--- src/rtl/mem_bus_pkg.sv ---
// ---------------------------------------------------------------------------
// mem_bus_pkg
// Shared types and constants for the external memory bus controller
// (mem_bus_ctrl) and its wait_timer helper.
//   bus_state_t  : controller FSM states (IDLE, SETUP, ACCESS, HOLD)
//   bus_req_t    : latched request (addr, we, wdata)
//   BUS_ERR_DATA : read byte returned when an access is aborted on timeout
//   cnt_width()  : width needed for a down-counter loaded with a given value
// ---------------------------------------------------------------------------
package mem_bus_pkg;

  // Widest bus address the request struct can carry; mem_bus_ctrl ADDR_W
  // must not exceed this.
  localparam int BUS_ADDR_W = 16;

  // Read data substituted when a bus cycle is aborted by the timeout.
  localparam logic [7:0] BUS_ERR_DATA = 8'hFF;

  typedef enum logic [1:0] {
    IDLE   = 2'd0,
    SETUP  = 2'd1,
    ACCESS = 2'd2,
    HOLD   = 2'd3
  } bus_state_t;

  typedef struct packed {
    logic [BUS_ADDR_W-1:0] addr;
    logic                  we;
    logic [7:0]            wdata;
  } bus_req_t;

  // Bits needed to hold values 0..max_val, never less than one bit so that
  // a zero load value still produces a legal vector.
  function automatic int cnt_width(input int max_val);
    return (max_val < 2) ? 1 : $clog2(max_val + 1);
  endfunction

endpackage : mem_bus_pkg

--- src/rtl/mem_bus_ctrl_wait_timer.sv ---
// ---------------------------------------------------------------------------
// wait_timer
// Loadable down-counter that saturates at zero and flags when it is empty.
// Used by mem_bus_ctrl for strobe wait states and, optionally, the
// bus_ready timeout.
//   clk_i      : clock, rising edge
//   srst_i     : synchronous active-high reset (count -> 0)
//   load_i     : load load_val_i this cycle (takes priority over dec_i)
//   load_val_i : value to load
//   dec_i      : decrement by one, holding at zero
//   zero_o     : count is zero (decoded from the count register)
// ---------------------------------------------------------------------------
module wait_timer #(
  parameter int WIDTH = 2
) (
  input  logic             clk_i,
  input  logic             srst_i,
  input  logic             load_i,
  input  logic [WIDTH-1:0] load_val_i,
  input  logic             dec_i,
  output logic             zero_o
);

  logic [WIDTH-1:0] count_q;
  logic [WIDTH-1:0] count_d;

  always_comb begin
    count_d = count_q;
    if (load_i) begin
      count_d = load_val_i;
    end else if (dec_i && (count_q != '0)) begin
      count_d = count_q - 1'b1;
    end
  end

  always_ff @(posedge clk_i) begin
    if (srst_i) begin
      count_q <= '0;
    end else begin
      count_q <= count_d;
    end
  end

  assign zero_o = (count_q == '0);

endmodule : wait_timer

--- src/rtl/mem_bus_ctrl.sv ---
// ---------------------------------------------------------------------------
// mem_bus_ctrl
// Byte-wide external memory bus controller sitting directly upstream of the
// MAU. One request at a time is turned into an asynchronous-SRAM style bus
// cycle: SETUP (1 cycle) -> ACCESS (strobe, >= WAIT_CYCLES+1 cycles, extended
// while bus_ready is low) -> HOLD (1 cycle, mem_res pulse) -> IDLE.
//
// Optional feature (compile-time macro MEM_BUS_TIMEOUT_EN):
//   defined   : ACCESS is aborted after TIMEOUT_CYCLES consecutive cycles of
//               bus_ready low; reads return BUS_ERR_DATA and bus_err pulses
//               with mem_res.
//   undefined : ACCESS waits for bus_ready indefinitely; bus_err is tied 0.
//
// Ports
//   cpu_clk, cpu_rst : clock (rising edge), synchronous active-high reset
//   req_valid/req_ready : request handshake; accepted when both are high
//   req_we, req_addr, req_wdata : request direction, byte address, write byte
//   mem_res          : one-cycle completion pulse to the MAU
//   rd_data          : last completed read byte
//   bus_err          : completion was a timeout abort
//   bus_addr, bus_cs_n, bus_oe_n, bus_we_n : bus address and strobes
//   bus_wdata, bus_wdata_en : write data and its tristate drive enable
//   bus_rdata, bus_ready    : read data and device ready from the bus
//
// Every output is either a register or decoded from registers only, so no
// input reaches an output combinationally.
// ---------------------------------------------------------------------------
module mem_bus_ctrl
  import mem_bus_pkg::*;
#(
  parameter int ADDR_W         = 16,
  parameter int WAIT_CYCLES    = 2,
  parameter int TIMEOUT_CYCLES = 255
) (
  input  logic              cpu_clk,
  input  logic              cpu_rst,
  input  logic              req_valid,
  input  logic              req_we,
  input  logic [ADDR_W-1:0] req_addr,
  input  logic [7:0]        req_wdata,
  output logic              req_ready,
  output logic              mem_res,
  output logic [7:0]        rd_data,
  output logic              bus_err,
  output logic [ADDR_W-1:0] bus_addr,
  output logic              bus_cs_n,
  output logic              bus_oe_n,
  output logic              bus_we_n,
  output logic [7:0]        bus_wdata,
  output logic              bus_wdata_en,
  input  logic [7:0]        bus_rdata,
  input  logic              bus_ready
);

  localparam int                WAIT_W    = cnt_width(WAIT_CYCLES);
  localparam logic [WAIT_W-1:0] WAIT_LOAD = WAIT_W'(WAIT_CYCLES);

  bus_state_t state_q;
  bus_state_t state_d;
  bus_req_t   req_q;
  bus_req_t   req_d;
  logic [7:0] rd_data_q;
  logic [7:0] rd_data_d;

  logic accept;
  logic wait_load;
  logic wait_dec;
  logic wait_zero;
  logic access_done;
  logic timeout_hit;

  // -------------------------------------------------------------------------
  // FSM: state register
  // -------------------------------------------------------------------------
  always_ff @(posedge cpu_clk) begin
    if (cpu_rst) begin
      state_q <= IDLE;
    end else begin
      state_q <= state_d;
    end
  end

  // -------------------------------------------------------------------------
  // FSM: next state and per-state control strobes
  // -------------------------------------------------------------------------
  always_comb begin
    state_d     = state_q;
    accept      = 1'b0;
    wait_load   = 1'b0;
    wait_dec    = 1'b0;
    access_done = 1'b0;
    unique case (state_q)
      IDLE: begin
        // req_valid is only looked at here; elsewhere it is ignored.
        if (req_valid) begin
          accept  = 1'b1;
          state_d = SETUP;
        end
      end
      SETUP: begin
        wait_load = 1'b1;
        state_d   = ACCESS;
      end
      ACCESS: begin
        wait_dec = 1'b1;
        // The wait counter enforces the minimum strobe width; bus_ready can
        // only stretch it. A timeout abort overrides both.
        if (timeout_hit || (wait_zero && bus_ready)) begin
          access_done = 1'b1;
          state_d     = HOLD;
        end
      end
      HOLD: begin
        state_d = IDLE;
      end
      default: begin
        state_d = IDLE;
      end
    endcase
  end

  // -------------------------------------------------------------------------
  // Wait-state counter: loaded in SETUP, counts down through ACCESS.
  // -------------------------------------------------------------------------
  wait_timer #(
    .WIDTH (WAIT_W)
  ) u_wait_timer (
    .clk_i      (cpu_clk),
    .srst_i     (cpu_rst),
    .load_i     (wait_load),
    .load_val_i (WAIT_LOAD),
    .dec_i      (wait_dec),
    .zero_o     (wait_zero)
  );

  // -------------------------------------------------------------------------
  // Optional bus_ready timeout
  // -------------------------------------------------------------------------
`ifdef MEM_BUS_TIMEOUT_EN
  // The counter holds the number of further ready-low cycles tolerated, so
  // it is loaded with TIMEOUT_CYCLES-1 and the abort fires in the cycle it
  // reads zero with bus_ready still low: that is the TIMEOUT_CYCLES-th
  // consecutive ready-low ACCESS cycle.
  localparam int                TO_LOAD_VAL = (TIMEOUT_CYCLES > 1) ? TIMEOUT_CYCLES - 1 : 0;
  localparam int                TO_W        = cnt_width(TO_LOAD_VAL);
  localparam logic [TO_W-1:0]   TO_LOAD     = TO_W'(TO_LOAD_VAL);

  logic to_load;
  logic to_dec;
  logic to_zero;
  logic err_q;
  logic err_d;

  // A ready-high cycle in ACCESS restarts the count.
  assign to_load = (state_q == SETUP) || ((state_q == ACCESS) && bus_ready);
  assign to_dec  = (state_q == ACCESS) && !bus_ready;

  wait_timer #(
    .WIDTH (TO_W)
  ) u_timeout_timer (
    .clk_i      (cpu_clk),
    .srst_i     (cpu_rst),
    .load_i     (to_load),
    .load_val_i (TO_LOAD),
    .dec_i      (to_dec),
    .zero_o     (to_zero)
  );

  assign timeout_hit = (state_q == ACCESS) && !bus_ready && to_zero;

  // Remember whether the access that just ended was an abort, so bus_err
  // can be decoded alongside mem_res in HOLD.
  always_comb begin
    err_d = err_q;
    if (access_done) begin
      err_d = timeout_hit;
    end
  end

  always_ff @(posedge cpu_clk) begin
    if (cpu_rst) begin
      err_q <= 1'b0;
    end else begin
      err_q <= err_d;
    end
  end

  assign bus_err = (state_q == HOLD) && err_q;
`else
  assign timeout_hit = 1'b0;
  assign bus_err     = 1'b0;
`endif

  // -------------------------------------------------------------------------
  // Request latch and read data register
  // -------------------------------------------------------------------------
  always_comb begin
    req_d = req_q;
    if (accept) begin
      req_d = '{addr: BUS_ADDR_W'(req_addr), we: req_we, wdata: req_wdata};
    end
  end

  // Read data is captured only on the edge that leaves ACCESS, never while
  // the device is still inserting wait states.
  always_comb begin
    rd_data_d = rd_data_q;
    if (access_done && !req_q.we) begin
      rd_data_d = timeout_hit ? BUS_ERR_DATA : bus_rdata;
    end
  end

  always_ff @(posedge cpu_clk) begin
    if (cpu_rst) begin
      req_q     <= '0;
      rd_data_q <= 8'h00;
    end else begin
      req_q     <= req_d;
      rd_data_q <= rd_data_d;
    end
  end

  // -------------------------------------------------------------------------
  // Outputs, decoded from registers only
  // -------------------------------------------------------------------------
  // CS, address, write data and its enable are held from SETUP through
  // HOLD; the strobes are confined to ACCESS so they open and close inside
  // the chip-select window. A read never enables the write-data driver, and
  // oe/we depend on the latched direction so they can never overlap.
  assign req_ready    = (state_q == IDLE);
  assign mem_res      = (state_q == HOLD);
  assign rd_data      = rd_data_q;
  assign bus_addr     = ADDR_W'(req_q.addr);
  assign bus_wdata    = req_q.wdata;
  assign bus_cs_n     = (state_q == IDLE);
  assign bus_oe_n     = !((state_q == ACCESS) && !req_q.we);
  assign bus_we_n     = !((state_q == ACCESS) && req_q.we);
  assign bus_wdata_en = (state_q != IDLE) && req_q.we;

endmodule : mem_bus_ctrl

--- config.mk ---
export PLATFORM = asap7
export DESIGN_NAME = mem_bus_ctrl
export DESIGN_NICKNAME = d
export VERILOG_FILES = /design/src/rtl/mem_bus_pkg.sv /design/src/rtl/mem_bus_ctrl_wait_timer.sv /design/src/rtl/mem_bus_ctrl.sv
export SDC_FILE = /design/constraint.sdc
export NUM_CORES = 1
export LEC_CHECK = 0
export BUFFER_PORTS_ARGS = -buffer_cell BUFx2_ASAP7_75t_R
export CORE_MARGIN = 0.5
export CORE_UTILIZATION = 39
export CORNER = TC
export CTS_CLUSTER_DIAMETER = 25
export DETAILED_ROUTE_END_ITERATION = 10
export GPL_TIMING_DRIVEN = 0
export MAX_ROUTING_LAYER = M5
export PLACE_DENSITY = 0.66
export SYNTH_ARGS = -nofsm -noshare
export SYNTH_HDL_FRONTEND = slang
export SYNTH_SLANG_ARGS = --single-unit
--- constraint.sdc ---
# times in ps, capacitances in fF
create_clock -name cpu_clk -period 220 [get_ports cpu_clk]
set_input_delay 44 -clock cpu_clk [delete_from_list [all_inputs] [get_ports cpu_clk]]
set_output_delay 44 -clock cpu_clk [all_outputs]
set_load 0.5 [all_outputs]
==> run metrics, run 1 <==
Worst Tran Pin Value=59.03 ps; min cycle time layout=231.2 ps; ANT nets after route=0; CP Launch Type=flop; crit path kind=flop to output port; final RePlAce weighted congestion=0.5478; flops & latches, synth=37; Inserted Clock Buffers=5; first drt pass iteration count=3; Mapped Cells=208; WP data required=176 ps; overall routing resource usage=0.09251; deepest clock path buffer count=2; Std-Cell Rows=29; Cell Pwr Density=14930 nW/um^2; Die Y=9.136 um; via count=1939; Core Area=63.00 um^2; Syn Nets=245; CTS root buf=BUFx2; Congestion Overflow GR=0; Post-Syn Area=25.82 um^2; Sink Count=37; Initial Util=0.4099; worst reg2reg path depth=6; post-synthesis area per instance=0.1241 um^2; dpl cells=339; violated checks=setup timing; final cell count without fillers=354; Final #Nets=332; WL per Instance=1.291 um; ANT cells=0; routed length on M2=191 um; total power=0.5181 mW; hold path endpoint=rd_data[6]$_SDFFE_PP0P_; Final Util=0.5508; clock transition at the registers of the reported paths=34 ps; status=complete, but fails checks; DRC viols=0; Hold Violations, Final=0; Slew Limit Fails=0; share of cells above drive strength 1=0.6318; fin crit share=1.051; fill count=400; H-tree level count=2; Clock Latency Late Sink=53 ps; first-pass GRT wire length=783 um; worst-path maximum fanout=3; hold_sp=cpu_rst; via density per instance=5.477; post-route worst setup slack=-11.22 ps; Ys Warns=1; Top Ports=76; r2r startpoint=state_q[0]$_SDFFE_PP0P_; number of global-route vias before repair=1944; count of different cell masters after synthesis=25; Die W=9.136 um; CP arrival=187 ps; CTS tree=built; R2R Setup Slk=6 ps; Area Growth Syn to Fin=34.39%; Max VDD drop=2652 uV; M4 wire length=34 um; cell area after layout=34.70 um^2; Static Leak=32.39 nW; RR Endpoint=bus_wdata[4]$_SDFFE_PP0P_; DIE AREA=83.47 um^2; Critical Path Sink Type=output port; highest metal used=M5; post-detail-place hpwl=332.4 um; worst hold path depth=3; clk_skew=5.704 ps; unrepaired setup endpoints after global routing=yes; normalized max-slew margin=0.8155; routed wire length=457 um; initial DRC count=23; port bufs=73; max cap viols=0; Peak Freq=4325 MHz; Post-DP Area=32.83 um^2; post-synthesis sequential area ratio=0.4178; M3 WL post-DR=204 um; largest net degree at the start of global routing=12; HP Class=input pin to flop; Final Setup Violations=5
[layout make-up]
type / count / area (um^2) / area share
Sequential cell: 37 / 10.79 / 0.3109
Multi-Input combinational cell: 84 / 9.667 / 0.2786
Timing Repair Buffer: 80 / 6.167 / 0.1777
Buffer: 39 / 3.412 / 0.09832
Inverter: 47 / 2.129 / 0.06134
Tap cell: 58 / 1.691 / 0.04874
Clock buffer: 8 / 0.8019 / 0.02311
Tie cell: 1 / 0.04374 / 0.001261
[critical path, stage by stage (launching register included)]
cell and delay [ps]:
DFFHQNx1 59, BUFx6f 22, INVx3 8, OR3x1 27, BUFx3 18
[cell families (layout without fill, tap and decap cells)]
logic type / Yosys count / after routing / synth area share
simple gates: 45 / 45 / 0.1733
xor+xnor: 1 / 1 / 0.006211
other cells: 1 / 1 / 0.001694
compound gates: 38 / 38 / 0.1903
flops: 37 / 37 / 0.4178
buf+inv: 86 / 174 / 0.2106
[flip-flops by register name, indices dropped and copies added, names as in the netlist]
register / flops
u_wait_timer.count_q: 2
rd_data: 8
bus_wdata: 8
bus_addr: 16
state_q: 2
req_q: 1
[cell usage after synthesis]
library cell  number  area share
BUFx2             30       0.085
OR2x2             25       0.085
INVx1             45       0.076
AO21x1             1      0.0034
OR3x1              2      0.0068
AOI211x1           8       0.054
OA21x2             3       0.012
XOR2x2             1      0.0062
INVx4              1      0.0034
INVx2              1      0.0023
OR4x1              1      0.0040
AND3x1             2      0.0068
AND5x1             8       0.036
OA211x2           25        0.11
NAND3x1            1      0.0062
NAND3x2            1       0.011
BUFx3              2      0.0068
TIELOx1            1      0.0017
BUFx6f             5       0.028
AND4x1             1      0.0040
NOR2x1             2      0.0068
DFFHQNx1          37        0.42
AOI221x1           1      0.0079
BUFx4f             2      0.0090
AND2x2             2      0.0068
[worst max-delay path by stage]
| stage | from | endpoint | slack [ps] | cells after the start |
|---|---|---|---|---|
| 2_1_floorplan | state_q[1]$_SDFFE_PP0P_ | bus_wdata[3]$_SDFFE_PP0P_ | 29 | 5 |
| 3_3_place_gp | state_q[1]$_SDFFE_PP0P_ | bus_wdata[7]$_SDFFE_PP0P_ | 19 | 5 |
| 3_5_place_dp | state_q[1]$_SDFFE_PP0P_ | bus_addr[6]$_SDFFE_PP0P_ | 18 | 5 |
| 4_1_cts | state_q[0]$_SDFFE_PP0P_ | bus_oe_n | -13 | 4 |
| 5_1_grt | state_q[0]$_SDFFE_PP0P_ | bus_oe_n | -19 | 4 |
| 6_report | state_q[0]$_SDFFE_PP0P_ | bus_oe_n | -11 | 4 |
[report_power, final]
part / internal [mW] / switching (mW) / total, mW
combinational: 0.0961 / 0.0619 / 0.158
sequential: 0.228 / 0.00792 / 0.236
clock: 0.0586 / 0.0655 / 0.124
total: 0.383 / 0.135 / 0.518
[stage by stage]
stage,hold WS [ps],setup WS (ps),TNS (ps)
after floorplan,56.22,29.07,0
after global placement,58.05,19.10,0
after detailed placement,57.77,18.43,0
after CTS,16.17,-13.26,-57.00
after global routing,15.21,-18.73,-90.77
final,17.93,-11.22,-48.42
[per-layer routing]
| layer | GRT usage | vias to the layer above |
|---|---|---|
| M7 | - | - |
| M6 | - | 0 |
| M5 | 0.03303 | 0 |
| M4 | 0.03359 | 42 |
| M3 | 0.1299 | 120 |
| M2 | 0.1543 | 961 |
| M1 | - | 816 |
[repair_timing]
| action | 4_1_cts | 5_1_grt |
|---|---|---|
| pin swaps | 1 | 1 |
| gates resized for setup | 11 | 3 |
| gates cloned | 0 | 0 |
| hold endpoints to repair | 5 | 0 |
| setup endpoints to repair | 5 | 26 |
| setup buffers | 5 | 1 |
| hold buffers | 1 | 0 |
[cell usage in the layout, fill, tap and decap left out, drive strengths merged, types with 2 or more instances in the layout]
| cell | count |
|---|---|
| AND2 | 2 |
| AND3 | 2 |
| AND5 | 8 |
| AOI211 | 8 |
| BUF | 127 |
| DFFHQN | 37 |
| INV | 47 |
| NAND3 | 2 |
| NOR2 | 2 |
| OA21 | 3 |
| OA211 | 25 |
| OR2 | 25 |
| OR3 | 2 |
(Power assumes the default switching activity.)
==> run 2, diff against run 1 <==
--- a/config.mk
+++ b/config.mk
@@ -6,6 +6,7 @@
 export NUM_CORES = 1
 export LEC_CHECK = 0
 export BUFFER_PORTS_ARGS = -buffer_cell BUFx2_ASAP7_75t_R
+export CORE_ASPECT_RATIO = 0.75
 export CORE_MARGIN = 0.5
 export CORE_UTILIZATION = 39
 export CORNER = TC
==> run 2 against run 1 <==
The flow still finishes with violations (setup timing). Sequential share of layout area grew 0.29 points. Clock skew shrank 1.1 ps. Largest power group unchanged. Via count rose by 1.0%. Sequential cell count unchanged.
==> run metrics, run 2 (same netlist as run 1, synthesis figures left out) <==
deepest clock path buffer count=2 (unchanged); routed wire length=474 um (was 457 um); Die W=10.40 um (was 9.136 um); Fin Setup TNS=-103.7 ps (was -48.42 ps); Clock Latency Late Sink=52 ps (was 53 ps); Gate power share=0.324 (was 0.305); ANT cells=0 (unchanged); clock transition at the registers of the reported paths=33 ps (was 34 ps); dpl cells=331 (was 339); post-detail-place hpwl=351.1 um (was 332.4 um); via density per instance=5.662 (was 5.477); Die Y=8.046 um (was 9.136 um); Initial Util=0.4095 (was 0.4099); number of global-route vias before repair=1925 (was 1944); R2R Setup Slk=-5 ps (was 6 ps); port bufs=73 (unchanged); final RePlAce weighted congestion=0.5159 (was 0.5478); Sw Share=0.2682 (was 0.2612); Net Sw Power=0.1327 mW (was 0.1353 mW); Post-DP Area=32.60 um^2 (was 32.83 um^2); WL per Instance=1.370 um (was 1.291 um); share of cells above drive strength 1=0.6318 (unchanged); Slew Limit Fails=0 (unchanged); internal power=0.3620 mW (was 0.3828 mW); CTS tree=built (unchanged); routed length on M2=214 um (was 191 um); Peak Freq=4310 MHz (was 4325 MHz); CP Launch Type=flop (unchanged); clock power share=0.199 (was 0.239); violated checks=setup timing (unchanged); max cap viols=0 (unchanged); Final Setup Violations=23 (was 5); H-tree level count=2 (unchanged); Flop pwr share=0.477 (was 0.456); CTS root buf=BUFx2 (unchanged); highest metal used=M5 (unchanged); Top Ports=76 (unchanged); ANT nets after route=0 (unchanged); Final #Nets=332 (unchanged); Cell Pwr Density=14390 nW/um^2 (was 14930 nW/um^2); worst-path maximum fanout=6 (was 3); most frequent cells in the layout=106 x BUFx2, 45 x INVx1, 37 x DFFHQNx1 (was 102 x BUFx2, 45 x INVx1, 37 x DFFHQNx1); M4 wire length=37 um (was 34 um); Static Leak=32.25 nW (was 32.39 nW); Inserted Clock Buffers=5 (unchanged); hold slack final=19.23 ps (was 17.93 ps); first drt pass iteration count=3 (unchanged); crit path kind=flop to output port (unchanged); Critical Path Sink Type=output port (unchanged); largest net degree at the start of global routing=11 (was 12); commonest non-fill, non-tap cell in the layout=BUFx2 (unchanged); cell area after layout=34.38 um^2 (was 34.70 um^2); first-pass GRT wire length=785 um (was 783 um); Sink Count=37 (unchanged); normalized max-slew margin=0.8056 (was 0.8155); WP data required=176 ps (about the same); max reg flops=16 (unchanged); min cycle time layout=232.0 ps (was 231.2 ps); clk_skew=4.611 ps (was 5.704 ps); via count=1959 (was 1939); DIE AREA=83.64 um^2 (was 83.47 um^2); overall routing resource usage=0.09246 (was 0.09251); final cell count without fillers=346 (was 354); Core Area=63.06 um^2 (was 63.00 um^2); HP Class=input pin to flop (unchanged); initial DRC count=39 (was 23); unrepaired setup endpoints after global routing=yes (unchanged); Max VDD drop=3227 uV (was 2652 uV); status=complete, but fails checks (unchanged); M3 WL post-DR=188 um (was 204 um); DRC viols=0 (unchanged); Std-Cell Rows=25 (was 29); Hold Violations, Final=0 (unchanged); post-route worst setup slack=-12.02 ps (was -11.22 ps); fin crit share=1.055 (was 1.051); Congestion Overflow GR=0 (unchanged); Worst Tran Pin Value=62.20 ps (was 59.03 ps); Area Growth Syn to Fin=33.15% (was 34.39%); CP arrival=188 ps (was 187 ps)
## run 2: cell count changes in the layout (fill, tap and decap cells not counted)
cell    delta
BUFx10     -1
BUFx4f     -3
BUFx2      +4
BUFx3      -3
BUFx6f     +3
## run 2: final timing paths
| check | startpoint | end | cells after the start |
|---|---|---|---|
| max | state_q[1]$_SDFFE_PP0P_ | req_ready | 4 |
| min reg2reg | rd_data[7]$_SDFFE_PP0P_ | rd_data[7]$_SDFFE_PP0P_ | 1 |
| min | cpu_rst | rd_data[2]$_SDFFE_PP0P_ | 3 |
| max reg2reg | state_q[1]$_SDFFE_PP0P_ | bus_wdata[6]$_SDFFE_PP0P_ | 6 |
## run 2: stage by stage
stage | util | total power [mW] | setup slack [ps]
floorplan | - | 0.3465 | 29.07
global placement | 0.5170 | 0.3890 | 19.59
detailed placement | 0.5170 | 0.3899 | 17.76
CTS | 0.5394 | 0.4930 | -12.88
global route | 0.5452 | 0.5104 | -19.01
finish | 0.5452 | 0.4948 | -12.02
## run 2: power groups by stage
stage	sequential, mW	clock (mW)	combinational [mW]
global placement	0.245	0	0.144
finish	0.236	0.0983	0.160
global route	0.237	0.105	0.168
CTS	0.236	0.0999	0.157
floorplan	0.244	0	0.102
detailed placement	0.245	0	0.145
## run 2: critical path, cell delays in order (launching register included)
cell and delay, ps:
DFFHQNx1 58, BUFx6f 24, AND2x4 22, BUFx6f 17, BUFx6f 15
## run 2: area by class of cell
cell class	count	area (um^2)
Fill cell	366	28.68
Sequential cell	37	10.79
Multi-Input combinational cell	84	9.667
Timing Repair Buffer	80	6.182
Buffer	39	3.528
Inverter	47	2.129
Tap cell	50	1.458
Clock buffer	8	0.5832
Tie cell	1	0.04374
## run 2: timing repair
item	CTS	global route
setup buffers	4	1
resized for setup	15	4
endpoints found under the hold margin	0	5
pin swaps	2	1
setup endpoints to repair	5	26
cloned	0	1
hold buffers	0	1
## run 2: layer usage
metal  track usage  vias up
M7               -        -
M5         0.04066        0
M6               -        0
M4         0.02878       50
M3          0.1151      119
M2          0.1703      975
M1               -      815
==> run 3, diff against run 2 <==
--- a/config.mk
+++ b/config.mk
@@ -7,9 +7,10 @@
 export LEC_CHECK = 0
 export BUFFER_PORTS_ARGS = -buffer_cell BUFx2_ASAP7_75t_R
 export CORE_ASPECT_RATIO = 0.75
-export CORE_MARGIN = 0.5
+export CORE_MARGIN = 1.2
 export CORE_UTILIZATION = 39
 export CORNER = TC
+export CTS_BUF_LIST = BUFx16f_ASAP7_75t_R
 export CTS_CLUSTER_DIAMETER = 25
 export DETAILED_ROUTE_END_ITERATION = 10
 export GPL_TIMING_DRIVEN = 0
==> run 3 against run 2 <==
The flow now finishes without violations. Sequential cell count did not move. Sequential power rose by 2%. Total power rose by 28%. Sequential share of layout area fell by 0.97 points. Setup slack improved by 14 ps. Clock power rose by 140%. Combinational power barely moved. Utilization rose by 1.7 points. Cell count rose by 0.58%. Non-clock buffer count rose by 2. Clock skew fell by 2.7 ps. Largest cell class unchanged.
==> run metrics, run 3 (same netlist as run 1, synthesis figures left out) <==
min cycle time layout=217.8 ps (was 232.0 ps); normalized max-slew margin=0.8128 (was 0.8056); post-route worst setup slack=2.208 ps (was -12.02 ps); Top Ports=76 (unchanged); Critical Path Sink Type=flop (was output port); Area Growth Syn to Fin=37.38% (was 33.15%); Die Y=9.446 um (was 8.046 um); largest net degree at the start of global routing=11 (unchanged); Std-Cell Rows=25 (unchanged); Congestion Overflow GR=0 (unchanged); CP arrival=243 ps (was 188 ps); CTS root buf=BUFx16f (was BUFx2); Initial Util=0.4095 (unchanged); dpl cells=331 (unchanged); total power=0.6357 mW (was 0.4948 mW); CP delay by family, top=buffers and inverters (was flip-flops); initial DRC count=36 (was 39); HP Class=input pin to flop (unchanged); first drt pass iteration count=2 (was 3); Hold Violations, Final=0 (unchanged); M3 WL post-DR=205 um (was 188 um); status=completed (was complete, but fails checks); hold slack final=20.51 ps (was 19.23 ps); most frequent cells in the layout=101 x BUFx2, 48 x INVx1, 37 x DFFHQNx1 (was 106 x BUFx2, 45 x INVx1, 37 x DFFHQNx1); Max VDD drop=7179 uV (was 3227 uV); Slew Limit Fails=0 (unchanged); Sink Count=37 (unchanged); Worst Tran Pin Value=59.89 ps (was 62.20 ps); crit path cell chain=BUFx6f, BUFx6f, NAND3x2, BUFx6f, OR2x2, OA211x2 (was BUFx6f, AND2x4, BUFx6f, BUFx6f); crit-path max cell delay=51 ps (was 58 ps); Hold Buf Count CTS=0 (unchanged); hold_sp=cpu_rst (unchanged); routed length on M2=228 um (was 214 um); share of cells above drive strength 1=0.6208 (was 0.6318); fin crit share=0.9900 (was 1.055); Clock Latency Late Sink=39 ps (was 52 ps); Final Setup Violations=0 (was 23); Core Area=63.06 um^2 (unchanged); via density per instance=5.670 (was 5.662); final RePlAce weighted congestion=0.5493 (was 0.5159); CTS tree=built (unchanged); highest metal used=M5 (unchanged); post-place setup slack=18.93 ps (was 17.76 ps); first-pass GRT wire length=804 um (was 785 um); post-detail-place hpwl=402.5 um (was 351.1 um); max reg flops=16 (unchanged); H-tree level count=2 (unchanged); cell mode on critical path=BUFx6f (unchanged); Cell Pwr Density=17920 nW/um^2 (was 14390 nW/um^2); via count=1973 (was 1959); Slowest cell on crit path=DFFHQNx1 (unchanged); max cap viols=0 (unchanged); worst-path maximum fanout=8 (was 6); CP Launch Type=flop (unchanged); final cell count without fillers=348 (was 346); WL per Instance=1.511 um (was 1.370 um); ANT nets after route=0 (unchanged); CP startpoint=state_q[1]$_SDFFE_PP0P_ (unchanged); Die W=11.80 um (was 10.40 um); unrepaired setup endpoints after global routing=yes (unchanged); WP data required=245 ps (was 176 ps); deepest clock path buffer count=2 (unchanged); routed wire length=526 um (was 474 um); DIE AREA=111.4 um^2 (was 83.64 um^2); overall routing resource usage=0.07299 (was 0.09246); ANT cells=0 (unchanged); crit path kind=flop to flop (was flop to output port); Static Leak=34.09 nW (was 32.25 nW); Final #Nets=334 (was 332); clock transition at the registers of the reported paths=10 ps (was 33 ps); clk_skew=1.881 ps (was 4.611 ps); commonest non-fill, non-tap cell in the layout=BUFx2 (unchanged); Peak Freq=4592 MHz (was 4310 MHz); port bufs=73 (unchanged); r2r startpoint=state_q[1]$_SDFFE_PP0P_ (unchanged); crit path buf inv count=3 (unchanged); number of global-route vias before repair=1839 (was 1925); M4 wire length=45 um (was 37 um); Inserted Clock Buffers=5 (unchanged); DRC viols=0 (unchanged)
## run 3: changes by cell type in the layout (fill, tap and decap cells not counted), sizes merged
cell / delta
BUF: -1
INV: +3
## run 3: metrics by stage
stage / utilization / TNS, ps / cell area (um^2)
after floorplan: - / 0 / 25.82
after global routing: 0.5625 / -54.24 / 35.47
after detailed placement: 0.5170 / 0 / 32.60
after CTS: 0.5484 / 0 / 34.58
final: 0.5625 / 0 / 35.47
after global placement: 0.5170 / 0 / 32.60
## run 3: worst paths after layout
check	depth (start not counted)	endpoint	slack, ps
worst max-delay path	6	bus_addr[8]$_SDFFE_PP0P_	2
worst min-delay path	2	rd_data[5]$_SDFFE_PP0P_	21
worst max register to register	6	bus_addr[8]$_SDFFE_PP0P_	2
worst min register to register	1	rd_data[4]$_SDFFE_PP0P_	58
## run 3: per-layer routing
metal,vias up,GRT usage
M4,48,0.02244
M6,0,-
M7,-,-
M1,819,-
M5,0,0.03477
M3,112,0.09211
M2,994,0.1292
## run 3: final cells by class
cell class | instances | area [um^2]
buffer | 39 | 3.412
sequential | 37 | 10.79
clock buffer | 5 | 1.604
tie | 1 | 0.04374
fill | 353 | 27.59
tap | 50 | 1.458
inverter | 47 | 2.114
timing repair buffer | 82 | 6.313
multi-input combinational | 84 | 9.608
clock inverter | 3 | 0.1312
## run 3: repair_timing
item	in CTS	in global routing
gates cloned	0	2
resized for setup	2	9
setup buffers	2	5
pin swaps	0	12
endpoints found under the setup margin	3	23
## run 3: power by group
| group | internal, mW | switching, mW | leakage (nW) | total (mW) |
|---|---|---|---|---|
| logic | 0.0966 | 0.0627 | 23.1 | 0.159 |
| clock network | 0.159 | 0.0767 | 2.63 | 0.236 |
| registers | 0.233 | 0.00787 | 8.32 | 0.241 |
## run 3: worst reg2reg max path, stage by stage, from the launching register on
cell and delay [ps]:
DFFHQNx1 51, BUFx6f 24, BUFx6f 19, NAND3x2 35
BUFx6f 30, OR2x2 20, OA211x2 25
